[src/rtl/square_draw_arbiter.sv]
// Round-robin arbiter that shares one square_drawer between two requesters and
// merges the drawer's pixel stream with the granted colour into a single write port.
module square_draw_arbiter #(
  parameter int SIZE    = 10,
  parameter int CW      = 3,
  parameter int TIMEOUT = 4095
) (
  input  logic          clk,
  input  logic          reset,
  input  logic [1:0]    req,
  input  logic [10:0]   x0_0,
  input  logic [10:0]   y0_0,
  input  logic [10:0]   x0_1,
  input  logic [10:0]   y0_1,
  input  logic [CW-1:0] col_0,
  input  logic [CW-1:0] col_1,
  output logic [1:0]    ack,
  output logic          err,
  output logic          busy,
  output logic          drw_start,
  output logic [10:0]   drw_x0,
  output logic [10:0]   drw_y0,
  input  logic [10:0]   drw_x,
  input  logic [10:0]   drw_y,
  input  logic          drw_done,
  output logic [10:0]   pix_x,
  output logic [10:0]   pix_y,
  output logic [CW-1:0] pix_col,
  output logic          pix_we
);

  // state   | meaning
  // IDLE    | no job; arbitrate among raised req bits
  // ISSUE   | job latched; raise drawer start, clear watchdog
  // DRAW    | drawer streaming pixels until done or watchdog expiry
  // RELEASE | drop start, ack the served requester, hand over to the other one
  typedef enum logic [1:0] {IDLE, ISSUE, DRAW, RELEASE} state_t;

  localparam int TW = $clog2(TIMEOUT + 1);

  // Drawer coordinates are 11 bits wide, so the square edge must fit too.
  if (SIZE < 0 || SIZE > 2046) begin : g_bad_size
    $error("square_draw_arbiter: SIZE out of range");
  end

  state_t        state, state_nxt;
  logic          last;
  logic          gnt, gnt_nxt;
  logic          grant;
  logic          to_hit, to_flag;
  logic [CW-1:0] col_q;
  logic [TW-1:0] wd_cnt;

  always_comb begin
    state_nxt = state;
    gnt_nxt   = gnt;
    grant     = 1'b0;
    to_hit    = 1'b0;
    drw_start = 1'b0;
    pix_we    = 1'b0;
    ack       = 2'b00;
    case (state)
      IDLE: begin
        if (|req) begin
          grant     = 1'b1;
          // last==1 favours requester 0, last==0 favours requester 1
          gnt_nxt   = last ? !req[0] : req[1];
          state_nxt = ISSUE;
        end
      end
      ISSUE: begin
        drw_start = 1'b1;
        state_nxt = DRAW;
      end
      DRAW: begin
        drw_start = 1'b1;
        pix_we    = !drw_done;
        if (drw_done) begin
          state_nxt = RELEASE;
        end else if (wd_cnt == TW'(TIMEOUT)) begin
          to_hit    = 1'b1;
          state_nxt = RELEASE;
        end
      end
      RELEASE: begin
        ack       = gnt ? 2'b10 : 2'b01;
        state_nxt = IDLE;
        if (req[!gnt]) begin
          grant     = 1'b1;
          gnt_nxt   = !gnt;
          state_nxt = ISSUE;
        end
      end
      default: state_nxt = IDLE;
    endcase
  end

  always_ff @(posedge clk) begin
    if (reset) begin
      state   <= IDLE;
      last    <= 1'b1;
      gnt     <= 1'b0;
      col_q   <= '0;
      drw_x0  <= '0;
      drw_y0  <= '0;
      wd_cnt  <= '0;
      to_flag <= 1'b0;
    end else begin
      state   <= state_nxt;
      gnt     <= gnt_nxt;
      to_flag <= to_hit;
      if (state == RELEASE) last <= gnt;
      if (grant) begin
        drw_x0 <= gnt_nxt ? x0_1 : x0_0;
        drw_y0 <= gnt_nxt ? y0_1 : y0_0;
        col_q  <= gnt_nxt ? col_1 : col_0;
      end
      // Saturating watchdog so a stuck drawer can never wrap it back to zero
      if (state == ISSUE) wd_cnt <= '0;
      else if (state == DRAW && wd_cnt != TW'(TIMEOUT)) wd_cnt <= wd_cnt + 1'b1;
    end
  end

  assign err     = (state == RELEASE) && to_flag;
  assign busy    = (state != IDLE);
  assign pix_x   = drw_x;
  assign pix_y   = drw_y;
  assign pix_col = col_q;

endmodule

[config.mk]
export PLATFORM = ihp-sg13g2
export DESIGN_NAME = square_draw_arbiter
export DESIGN_NICKNAME = d
export VERILOG_FILES = /design/src/rtl/square_draw_arbiter.sv
export SDC_FILE = /design/constraint.sdc
export NUM_CORES = 1
export LEC_CHECK = 0
export BUFFER_PORTS_ARGS = -buffer_cell sg13g2_buf_2
export CAP_MARGIN = 20
export CORE_ASPECT_RATIO = 1.5
export CORE_MARGIN = 25
export CORE_UTILIZATION = 45
export DETAILED_ROUTE_END_ITERATION = 10
export GPL_ROUTABILITY_DRIVEN = 0
export PLACE_DENSITY = 0.9
export RECOVER_POWER = 25
export SETUP_SLACK_MARGIN = 0.02
export SYNTH_ARGS = -nofsm -noshare
export SYNTH_HDL_FRONTEND = slang
export SYNTH_SLANG_ARGS = --single-unit
[constraint.sdc]
create_clock -name clk -period 3 [get_ports clk]
set_input_delay 0.75 -clock clk [delete_from_list [all_inputs] [get_ports clk]]
set_output_delay 0.75 -clock clk [all_outputs]
set_load 0.005 [all_outputs]
# After elaboration in Yosys (flattened, before gate mapping)
# Index checks and enable logic that the tools add are counted.
dict set report op_classes {
  n_addsub 1
  n_lt_le_gt_ge 1
  eq_ne 7
  n_mux 22
  n_bitwise 1
  n_reduce_logical 12
}
# op n
set op_table {}
lappend op_table {{$mux W11} 2}
lappend op_table {{$add A12 B1 Y12 const B} 1}
lappend op_table {{$eq A12 B12 Y1 const B} 1}
lappend op_table {{$ne A12 B12 Y1 const B} 1}
lappend op_table {{$mux W1} 11}
lappend op_table {{$mux W2} 5}
lappend op_table {{$pmux W2 S4} 1}
lappend op_table {{$reduce_or A2 Y1} 3}
lappend op_table {{$eq A2 B2 Y1 const B} 2}
lappend op_table {{$pmux W1 S2} 2}
lappend op_table {{$logic_not A1 Y1} 3}
lappend op_table {{$mux W3} 1}
lappend op_table {{$ne A3 B3 Y1 const B} 1}
lappend op_table {{$reduce_or A3 Y1} 1}
lappend op_table {{$eq A2 B1 Y1 const B} 1}
lappend op_table {{$logic_and A1 B1 Y1} 2}
lappend op_table {{$logic_not A2 Y1} 1}
lappend op_table {{$lt A1 B2 Y1 const B} 1}
lappend op_table {{$ne A2 B2 Y1 const B} 1}
lappend op_table {{$reduce_and A2 Y1} 1}
lappend op_table {{$reduce_bool A2 Y1} 1}
lappend op_table {{$not A1 Y1} 1}
dict set report word_totals {
  ff_bits 42
  inputBits 77
}

# Longest topological paths before layout
# Gate-level depths: netlist of the first run.
dict set report depth {
  depth_word 6
  depth_mapped 8
  ltp_nobuf 5
}

# Worst setup path before layout of the first run
# Ideal clock, no wire load.
dict set report synth_path {
  kind {in2reg}
  startpoint {in req[0]}
  endpoint {reg drw_x0[3]}
  setup_ns 0.119
  arrival_ns 1.482
  required_time_ns 2.881
  slack_ns 1.400
  stages 7
  n_path_buf 2
  path_cell_list {nand3_1 > o21ai_1 > a221oi_1 > buf_8 > buf_16 > mux2_1 > a21o_1}
}
dict set report synth_between {
  elab_chain_cells 5
}
# item line
set synth_rtl {}
lappend synth_rtl {{start: declaration} 10} ;# input logic [1:0] req,
lappend synth_rtl {{$mux W1 (implied by the code) / $logic_not A1 Y1 (equally long branches)} {88, 67}}
lappend synth_rtl {{$mux W1 (on tied branches)} {88, 67}}
lappend synth_rtl {{$mux W1 (on tied branches)} {88, 64}}
lappend synth_rtl {{$pmux W1 S2} 62} ;# case (state)
lappend synth_rtl {{$mux W11} 114} ;# drw_x0 <= gnt_nxt ? x0_1 : x0_0;
lappend synth_rtl {{end signal: assignment} 114}
lappend synth_rtl {{end: declaration} 21} ;# output logic [10:0] drw_x0,
# Parallel ways exist; a longest one is shown, timed or not. The select of a mux whose other input is x is not followed.
# A chain may end at the register's enable or synchronous reset.

# Worst setup path after layout of the first run
dict set report layout_path {
  startpoint {in req[0]}
  endpoint {reg drw_x0[2]}
}
# The elaborated chain is that of the path after synthesis.

==> results of run 1 <==
[worst register-to-register path: cells and delay by family (launching register included)]
kind,cells,stage delay [ps]
flops,1,210
mux,1,230
buf+inv,2,440
compound gates,3,550
simple gates,1,110
[flip-flops by register name, summed over array words and instances (netlist names)]
register / count
drw_x0: 11
pix_col: 3
last: 1
state: 2
wd_cnt: 12
gnt: 1
to_flag: 1
drw_y0: 11
[cells by family after synthesis]
family | Yosys count | share of synthesized area
buffers and inverters | 40 | 0.0951
xor gates and xnor gates | 7 | 0.0237
DFF | 42 | 0.479
muxes | 26 | 0.112
other | 1 | 0.00169
and+or+nand+nor | 88 | 0.188
AOI/OAI and AO/OA | 36 | 0.0998
[layout make-up]
type                       count  share of cell area
multi-input combinational    157               0.347
clock inverter                 6             0.00627
sequential                    42               0.395
tie                           42              0.0585
timing repair buffer          98               0.161
clock buffer                   9              0.0251
inverter                       7             0.00731
[power by group through the flow]
stage          Clock, mW  Sequential, mW  Combinational (mW)
3_5_place_dp           0           0.863               0.249
6_report           0.246           0.853               0.242
2_1_floorplan          0           0.860               0.187
3_3_place_gp           0           0.860               0.242
5_1_grt            0.276           0.856               0.269
4_1_cts            0.252           0.853               0.250
[cells in the final DEF, fill, tap and decap left out, types with 2 or more instances in the layout]
cell type,instances
buf_2,70
dfrbpq_1,42
tiehi,42
and2_1,29
buf_1,28
a21o_1,25
mux2_1,20
nor2_1,16
inv_1,13
nor3_1,12
buf_4,9
nand2_1,8
xnor2_1,7
a21oi_1,6
mux2_2,6
nor4_1,5
nand2b_1,3
nand3_1,3
o21ai_1,3
nand4_1,3
nor2b_1,2
and4_1,2
[per-layer routing]
layer | share of wire | routed length [µm]
Metal2 | 0.58 | 5410
Metal3 | 0.38 | 3560
Metal4 | 0.038 | 351
Metal5 | 0 | 0
[worst max-delay path by stage]
stage	depth (start not counted)	slack (ps)	endpoint	startpoint
global placement	7	910	drw_y0[7]$_SDFFE_PP0P_	req[0]
finish	7	1110	drw_x0[2]$_SDFFE_PP0P_	req[0]
CTS	7	1100	drw_x0[1]$_SDFFE_PP0P_	req[0]
floorplan	7	1400	drw_x0[3]$_SDFFE_PP0P_	req[0]
global route	7	970	drw_x0[1]$_SDFFE_PP0P_	req[0]
detailed placement	7	850	drw_x0[1]$_SDFFE_PP0P_	req[0]
[stage by stage]
| step | std cells | hold WS [ps] | setup WS, ps | area [µm²] | total power [mW] |
|---|---|---|---|---|---|
| 5_1_grt | 361 | 321 | 967 | 5210 | 1.40 |
| 6_report | 361 | 303 | 1110 | 5210 | 1.34 |
| 3_5_place_dp | 346 | 289 | 849 | 5080 | 1.11 |
| 2_1_floorplan | 281 | 272 | 1400 | 4590 | 1.05 |
| 4_1_cts | 361 | 301 | 1100 | 5250 | 1.36 |
| 3_3_place_gp | 346 | 283 | 911 | 5080 | 1.10 |
==> out/results.ini, run 1 <==
[routing]
routed-via-count = 1915
ant_nets = 0
dr.pass1.iters = 5
vias_per_cell = 5.30
first_iter_violations = 127
drcViolationCount = 0
wl_per_cell_um = 25.8
wl_um = 9330

[critical_path]
rr_startpoint = state[0]$_SDFFE_PP0P_
path_cells = buf_2, nand3_1, o21ai_1, a221oi_1, buf_1, mux2_2, a21o_1
startpoint_type = primary input
crit_path_end_kind = register
ff2ff_path_depth = 7
crit_type = primary input to register
slowest_stage = a221oi_1
rrSetupSlack_ps = 1350
slowest_delay_ps = 420
cp_data_required_time_ps = 3120
path_max_fanout = 8
critPathTopFamily = compound AO/OA/AOI/OAI gates
arrival_ps = 2010
worstReg2RegEnd = drw_x0[2]$_SDFFE_PP0P_
critPathBufInv = 2

[grt]
groute.usage.overall = 0.0583
grt.overflow.total = 0
grt_max_degree = 9
metal2_usage = 0.158
grtUsagemetal3 = 0.0797
grt_antenna_before_repair = 0
grt_pass1_wl_um = 14000
gr-usage-metal4 = 0.00670
grt-busiest-layer = Metal2
grt_pass1_vias = 2028

[timing]
tightest_slew_ps = 552
drv_fanout = 0
hold_violations = 0
relSlewSlack = 0.780
period_needed_ps = 1890
max_freq_ghz = 0.528
finalClockSkew_ps = 2.96
setup_violations = 0
slew_viol_final = 0
tns_ps = 0
period_share = 0.631
rsz0062_at_grt = false

[flow_run]
cap_viol_max_count = 0

[synth]
synth_area_leaders = dfrbpq_1 (48%), mux2_1 (8.5%), a21o_1 (7.4%)
syn-cell-area_um2 = 4290
ys_seq_elements = 42
synth.largest_area_cell = dfrbpq_1
synth_commonest_cells = dfrbpq_1 (42), and2_1 (29), buf_1 (29), a21o_1 (25), mux2_1 (20)
synthCells = 240
synth_top_area_frac = 0.479
synth_ff_type = dfrbpq_1
seq_area_frac_synth = 0.479
synth_cell_types = 30
avgSynthCellArea_um2 = 17.9
yosysWarnings = 1
yosysMostFrequentCell = dfrbpq_1

[final_layout]
multi_input_area_um2 = 1810
num_antenna_cells = 0
finish.utilization = 0.561
nFillCells = 517
seqCellArea_um2 = 2060
drive_above_1_share = 0.247
area_growth_pct = 21.4
nNetsFinal = 434

[pwr]
swShare = 0.194
p_clk_frac = 0.184
p_int_mw = 1.08
p_leak_nw = 282
combPwrFrac = 0.180
pwr-share-seq = 0.636
p_sw_uw = 260
ir_drop_uv = 2910
powerDensity_nw_per_um2 = 257

[clock_tree]
clk_latency_ps = 230
cts_setup_buffers = 0
ctsHoldBuffers = 0
cts_sinks = 42
cts_tree = built
clock-root-buffer = buf_4
clk_pin_slew_worst_paths_ps = 40
clockBufferDepth = 2
cts_buffers = 9
htreeDepth = 3
ctsResizeCount = 0

[min_path]
hold_path_end = wd_cnt[11]$_SDFFE_PP0P_
hp-class = register to register
min_delay_path_depth = 2
hp-start = wd_cnt[11]$_SDFFE_PP0P_

[outcome]
status = finished, final reports clean

[floorplanning]
initial_utilization = 0.462
die_area_um2 = 22000
die_h_um = 170
num_rows = 31
n_tap_cell = 0
coreArea_um2 = 9280
ios = 130
die_w_um = 130

[placement]
io_buffers = 85
hpwl_um = 7740

(Power assumes the default switching activity.)
==> run 2: changes to the inputs <==
CORE_UTILIZATION = 43   (was 45)
clock period = 1.6 ns   (was 3 ns; I/O delays follow)
==> out/results.ini, run 2 (synthesized netlist as in run 1, its figures left out) <==
[clock_tree]
clk_pin_slew_worst_paths_ps = 50  ; was 40 ps
ctsHoldBuffers = 0  ; unchanged
clock-root-buffer = buf_4  ; unchanged
htreeDepth = 3  ; unchanged
ctsResizeCount = 0  ; unchanged
cts_buffers = 9  ; unchanged
cts_tree = built  ; unchanged
clockBufferDepth = 2  ; unchanged
clk_latency_ps = 220  ; was 230 ps
cts_sinks = 42  ; unchanged
cts_setup_buffers = 0  ; unchanged

[routing]
ant_nets = 0  ; unchanged
dr.pass1.iters = 4  ; was 5
vias_per_cell = 5.24  ; was 5.30
drcViolationCount = 0  ; unchanged
first_iter_violations = 92  ; was 127
wl_per_cell_um = 25.5  ; was 25.8 µm
routed-via-count = 1917  ; was 1915
wl_um = 9340  ; was 9330 µm

[timing]
drv_fanout = 0  ; unchanged
rsz0062_at_grt = false  ; unchanged
period_needed_ps = 1430
finalClockSkew_ps = 4.51  ; was 2.96 ps
relSlewSlack = 0.874  ; was 0.780
tightest_slew_ps = 316  ; was 552 ps
slew_viol_final = 0  ; unchanged
max_freq_ghz = 0.698
hold_violations = 0  ; unchanged
setup_violations = 0  ; unchanged
period_share = 0.895
tns_ps = 0  ; unchanged

[critical_path]
crit_type = register to register  ; was primary input to register
path_cells = nand2b_1, a21oi_1, a221oi_1, buf_2, buf_2, mux2_1, a21o_1  ; was buf_2, nand3_1, o21ai_1, a221oi_1, buf_1, mux2_2, a21o_1
slowest_stage = dfrbpq_1  ; was a221oi_1
startpoint_type = register  ; was primary input
arrival_ps = 1550  ; was 2010 ps
cp_data_required_time_ps = 1720  ; was 3120 ps
path_common_cell = buf_2
path_max_fanout = 8  ; unchanged
critPathBufInv = 2  ; unchanged
critPathTopFamily = buffers and inverters  ; was compound AO/OA/AOI/OAI gates
slowest_delay_ps = 250  ; was 420 ps
crit_path_end_kind = register  ; unchanged

[final_layout]
top_register = wd_cnt  ; unchanged
nFillCells = 549  ; was 517
area_growth_pct = 23.6  ; was 21.4%
mostFrequentLayoutCells = buf_2 (88), dfrbpq_1 (42), tiehi (42)  ; was buf_2 (70), dfrbpq_1 (42), tiehi (42)
drive_above_1_share = 0.298  ; was 0.247
post-route-cell-area_um2 = 5310  ; was 5210 µm²
largest_registers = wd_cnt (12), drw_x0 (11), drw_y0 (11)  ; unchanged
nNetsFinal = 439  ; was 434
layout_commonest_cell = buf_2  ; unchanged
final_cells = 366  ; was 361
num_antenna_cells = 0  ; unchanged
largest_reg_flops = 12  ; unchanged

[floorplanning]
num_rows = 31  ; unchanged
die_w_um = 132  ; was 130 µm
ios = 130  ; unchanged
die_h_um = 172  ; was 170 µm
die_area_um2 = 22700  ; was 22000 µm²
coreArea_um2 = 9510  ; was 9280 µm²
initial_utilization = 0.451  ; was 0.462
n_tap_cell = 0  ; unchanged

[grt]
grt_pass1_vias = 1977  ; was 2028
grt_pass1_wl_um = 13700  ; was 14000 µm
grt_antenna_before_repair = 0  ; unchanged
grt_max_degree = 9  ; unchanged
groute.usage.overall = 0.0560  ; was 0.0583
grt.overflow.total = 0  ; unchanged

[placement]
dp_cells = 351  ; was 346
placed_cell_area_um2 = 5140  ; was 5080 µm²
io_buffers = 85  ; unchanged
hpwl_um = 7820  ; was 7740 µm

[outcome]
status = finished, final reports clean  ; unchanged

[pwr]
ir_drop_uv = 5110  ; was 2910 µV
powerDensity_nw_per_um2 = 480  ; was 257 nW/µm²
p_leak_nw = 284  ; was 282 nW
total_power_mw = 2.54  ; was 1.34 mW

[flow_run]
cap_viol_max_count = 0  ; unchanged

[min_path]
hp-class = register to register  ; unchanged

run 2: changes by cell type in the layout (fill, tap and decap cells not counted), sizes merged:
cell | previous run | this run
buf | 107 | 112
run 2: power by group:
group / switching, mW / internal [mW]
sequential: 0.0422 / 1.56
combinational: 0.213 / 0.275
clock: 0.237 / 0.218
total: 0.492 / 2.05
run 2: area by class of cell:
type / instances / area, µm² / area share
Clock buffer: 9 / 131 / 0.0246
Clock inverter: 6 / 32.7 / 0.00616
Inverter: 7 / 38.1 / 0.00718
Multi-Input combinational cell: 157 / 1820 / 0.343
Sequential cell: 42 / 2060 / 0.388
Tie cell: 42 / 305 / 0.0575
Timing Repair Buffer: 103 / 924 / 0.174
run 2: worst register-to-register path: cells and delay by family (launching register included):
family          cells  stage delay, ps
mux                 1             200
flops               1             250
compound gates      3             360
simple gates        1             160
buf+inv             2             370
run 2: metrics by stage:
stage / util / hold WS, ps / setup WS, ps
2_1_floorplan: - / 272 / 350
3_3_place_gp: 0.541 / 281 / 99.0
3_5_place_dp: 0.541 / 290 / 23.5
4_1_cts: 0.558 / 301 / 142
5_1_grt: 0.558 / 304 / 29.8
6_report: 0.558 / 300 / 167
run 2: worst paths after layout:
path / startpoint / to / slack (ps) / cells past startpoint
max reg2reg: state[1]$_SDFFE_PP0P_ / drw_y0[5]$_SDFFE_PP0P_ / 170 / 7
min: wd_cnt[11]$_SDFFE_PP0P_ / wd_cnt[11]$_SDFFE_PP0P_ / 300 / 2
max: state[1]$_SDFFE_PP0P_ / drw_y0[5]$_SDFFE_PP0P_ / 170 / 7
min reg2reg: wd_cnt[11]$_SDFFE_PP0P_ / wd_cnt[11]$_SDFFE_PP0P_ / 300 / 2
run 2: per-layer routing:
metal	vias up	global-route usage	share of wire	wire (µm)
Metal5	-	0	0	0
Metal1	1031	-	-	-
Metal2	850	0.167	0.64	5960
Metal3	36	0.0701	0.35	3240
Metal4	0	0.000208	0.015	137
==> run 3: changes to the inputs <==
PLACE_DENSITY = 0.84   (was 0.9)
==> out/results.ini, run 3 (synthesized netlist as in run 1, its figures left out) <==
[outcome]
status = finished, final reports clean  ; unchanged

[critical_path]
startpoint_type = register  ; unchanged
crit_path_end_kind = output port  ; was register
path_cells = buf_1, inv_1, nand2_2, buf_1, nor2_1, buf_2  ; was nand2b_1, a21oi_1, a221oi_1, buf_2, buf_2, mux2_1, a21o_1
slowest_delay_ps = 220  ; was 250 ps
worstReg2RegEnd = drw_x0[5]$_SDFFE_PP0P_  ; was drw_y0[5]$_SDFFE_PP0P_
cp_data_required_time_ps = 1200  ; was 1720 ps
path_common_cell = buf_1  ; was buf_2
crit_type = register to output port  ; was register to register
ff2ff_path_depth = 7  ; unchanged
critPathBufInv = 4  ; was 2
rr_startpoint = state[1]$_SDFFE_PP0P_  ; unchanged
rrSetupSlack_ps = 220  ; was 170 ps
arrival_ps = 1050  ; was 1550 ps
critPathTopFamily = buffers and inverters  ; unchanged
slowest_stage = dfrbpq_1  ; unchanged
path_max_fanout = 7  ; was 8

[routing]
first_iter_violations = 170  ; was 92
routed-via-count = 1899  ; was 1917
ant_nets = 0  ; unchanged
wl_um = 9540  ; was 9340 µm
dr.pass1.iters = 4  ; unchanged
drcViolationCount = 0  ; unchanged
vias_per_cell = 5.22  ; was 5.24
wl_per_cell_um = 26.2  ; was 25.5 µm

[clock_tree]
clk_latency_ps = 230  ; was 220 ps
cts_tree = built  ; unchanged
clk_pin_slew_worst_paths_ps = 40  ; was 50 ps
clockBufferDepth = 2  ; unchanged
clock-root-buffer = buf_4  ; unchanged
cts_buffers = 9  ; unchanged
ctsHoldBuffers = 0  ; unchanged
htreeDepth = 3  ; unchanged
cts_sinks = 42  ; unchanged

[floorplanning]
die_area_um2 = 22700  ; unchanged
initial_utilization = 0.451  ; unchanged
num_rows = 31  ; unchanged
die_h_um = 172  ; unchanged
die_w_um = 132  ; unchanged
n_tap_cell = 0  ; unchanged
ios = 130  ; unchanged
coreArea_um2 = 9510  ; unchanged

[final_layout]
num_antenna_cells = 0  ; unchanged
post-route-cell-area_um2 = 5310  ; about the same
top_register = wd_cnt  ; unchanged
nNetsFinal = 437  ; was 439
layout_commonest_cell = buf_2  ; unchanged
finish.utilization = 0.559  ; was 0.558
area_growth_pct = 23.8  ; was 23.6%
largest_registers = wd_cnt (12), drw_x0 (11), drw_y0 (11)  ; unchanged
largest_reg_flops = 12  ; unchanged
drive_above_1_share = 0.305  ; was 0.298
mostFrequentLayoutCells = buf_2 (88), dfrbpq_1 (42), tiehi (42)  ; unchanged

[timing]
tns_ps = 0  ; unchanged
tightest_slew_ps = 296  ; was 316 ps
setup_violations = 0  ; unchanged
rsz0062_at_grt = false  ; unchanged
drv_fanout = 0  ; unchanged
max_freq_ghz = 0.691  ; was 0.698 GHz
period_share = 0.905  ; was 0.895
period_needed_ps = 1450  ; was 1430 ps
hold_violations = 0  ; unchanged
finalClockSkew_ps = 5.37  ; was 4.51 ps
slew_viol_final = 0  ; unchanged
relSlewSlack = 0.882  ; was 0.874

[pwr]
p_leak_nw = 291  ; was 284 nW
ir_drop_uv = 1980  ; was 5110 µV
total_power_mw = 2.55  ; was 2.54 mW
powerDensity_nw_per_um2 = 480  ; about the same

[min_path]
min_delay_path_depth = 2  ; unchanged
hold_path_end = wd_cnt[11]$_SDFFE_PP0P_  ; unchanged
hp-start = wd_cnt[11]$_SDFFE_PP0P_  ; unchanged
hp-class = register to register  ; unchanged

[grt]
grt.overflow.total = 0  ; unchanged
groute.usage.overall = 0.0582  ; was 0.0560
grt_antenna_before_repair = 0  ; unchanged
grt_max_degree = 9  ; unchanged
grt_pass1_vias = 2001  ; was 1977
grt_pass1_wl_um = 14000  ; was 13700 µm

[placement]
hpwl_um = 7990  ; was 7820 µm
placed_cell_area_um2 = 5140  ; about the same
io_buffers = 85  ; unchanged

[flow_run]
cap_viol_max_count = 0  ; unchanged

-- run 3: changes by cell type in the layout (fill, tap and decap cells not counted), sizes merged --
cell	delta
buf	-2
-- run 3: worst max path at each step --
stage / from / endpoint / slack, ps / cells past startpoint
3_3_place_gp: req[0] / drw_x0[4]$_SDFFE_PP0P_ / 140 / 8
6_report: state[0]$_SDFFE_PP0P_ / pix_we / 150 / 6
4_1_cts: state[0]$_SDFFE_PP0P_ / pix_we / 100 / 6
3_5_place_dp: req[0] / drw_x0[5]$_SDFFE_PP0P_ / 80 / 8
2_1_floorplan: req[0] / drw_x0[3]$_SDFFE_PP0P_ / 350 / 7
5_1_grt: state[0]$_SDFFE_PP0P_ / pix_we / 40 / 6
-- run 3: what timing repair did --
action,4_1_cts,5_1_grt
endpoints found under the hold margin,0,0
setup buffers,0,0
endpoints found under the setup margin,0,2
gates resized for setup,0,1
-- run 3: worst register-to-register path, stage delays in order (launching register included) --
cell	delay [ps]
dfrbpq_1	260
nand2b_1	160
a21oi_1	90
a221oi_1	110
buf_2	160
buf_1	170
mux2_1	190
a21o_1	120
-- run 3: power breakdown --
part	switching [mW]	internal (mW)	total (mW)
Clock	0.249	0.218	0.467
Combinational	0.210	0.275	0.486
Sequential	0.0396	1.56	1.60
Total	0.499	2.05	2.55
-- run 3: final cells by class --
type	instances	area, µm²
clock buffer	9	131
clock inverter	6	32.7
fill	531	4190
inverter	7	38.1
multi-input combinational	157	1820
sequential	42	2060
tie	42	305
timing repair buffer	101	925
-- run 3: layer usage --
layer | GRT usage | routed length, µm | vias up
Metal4 | 0.000624 | 204 | 0
Metal5 | 0 | 0 | -
Metal2 | 0.171 | 5960 | 833
Metal3 | 0.0745 | 3370 | 39
Metal1 | - | - | 1027
-- run 3: through the flow --
step | setup slack (ps) | std cells | hold slack (ps)
3_5_place_dp | 84.6 | 349 | 286
6_report | 153 | 364 | 302
4_1_cts | 104 | 364 | 299
2_1_floorplan | 350 | 281 | 272
5_1_grt | 35.0 | 364 | 282
3_3_place_gp | 141 | 349 | 281
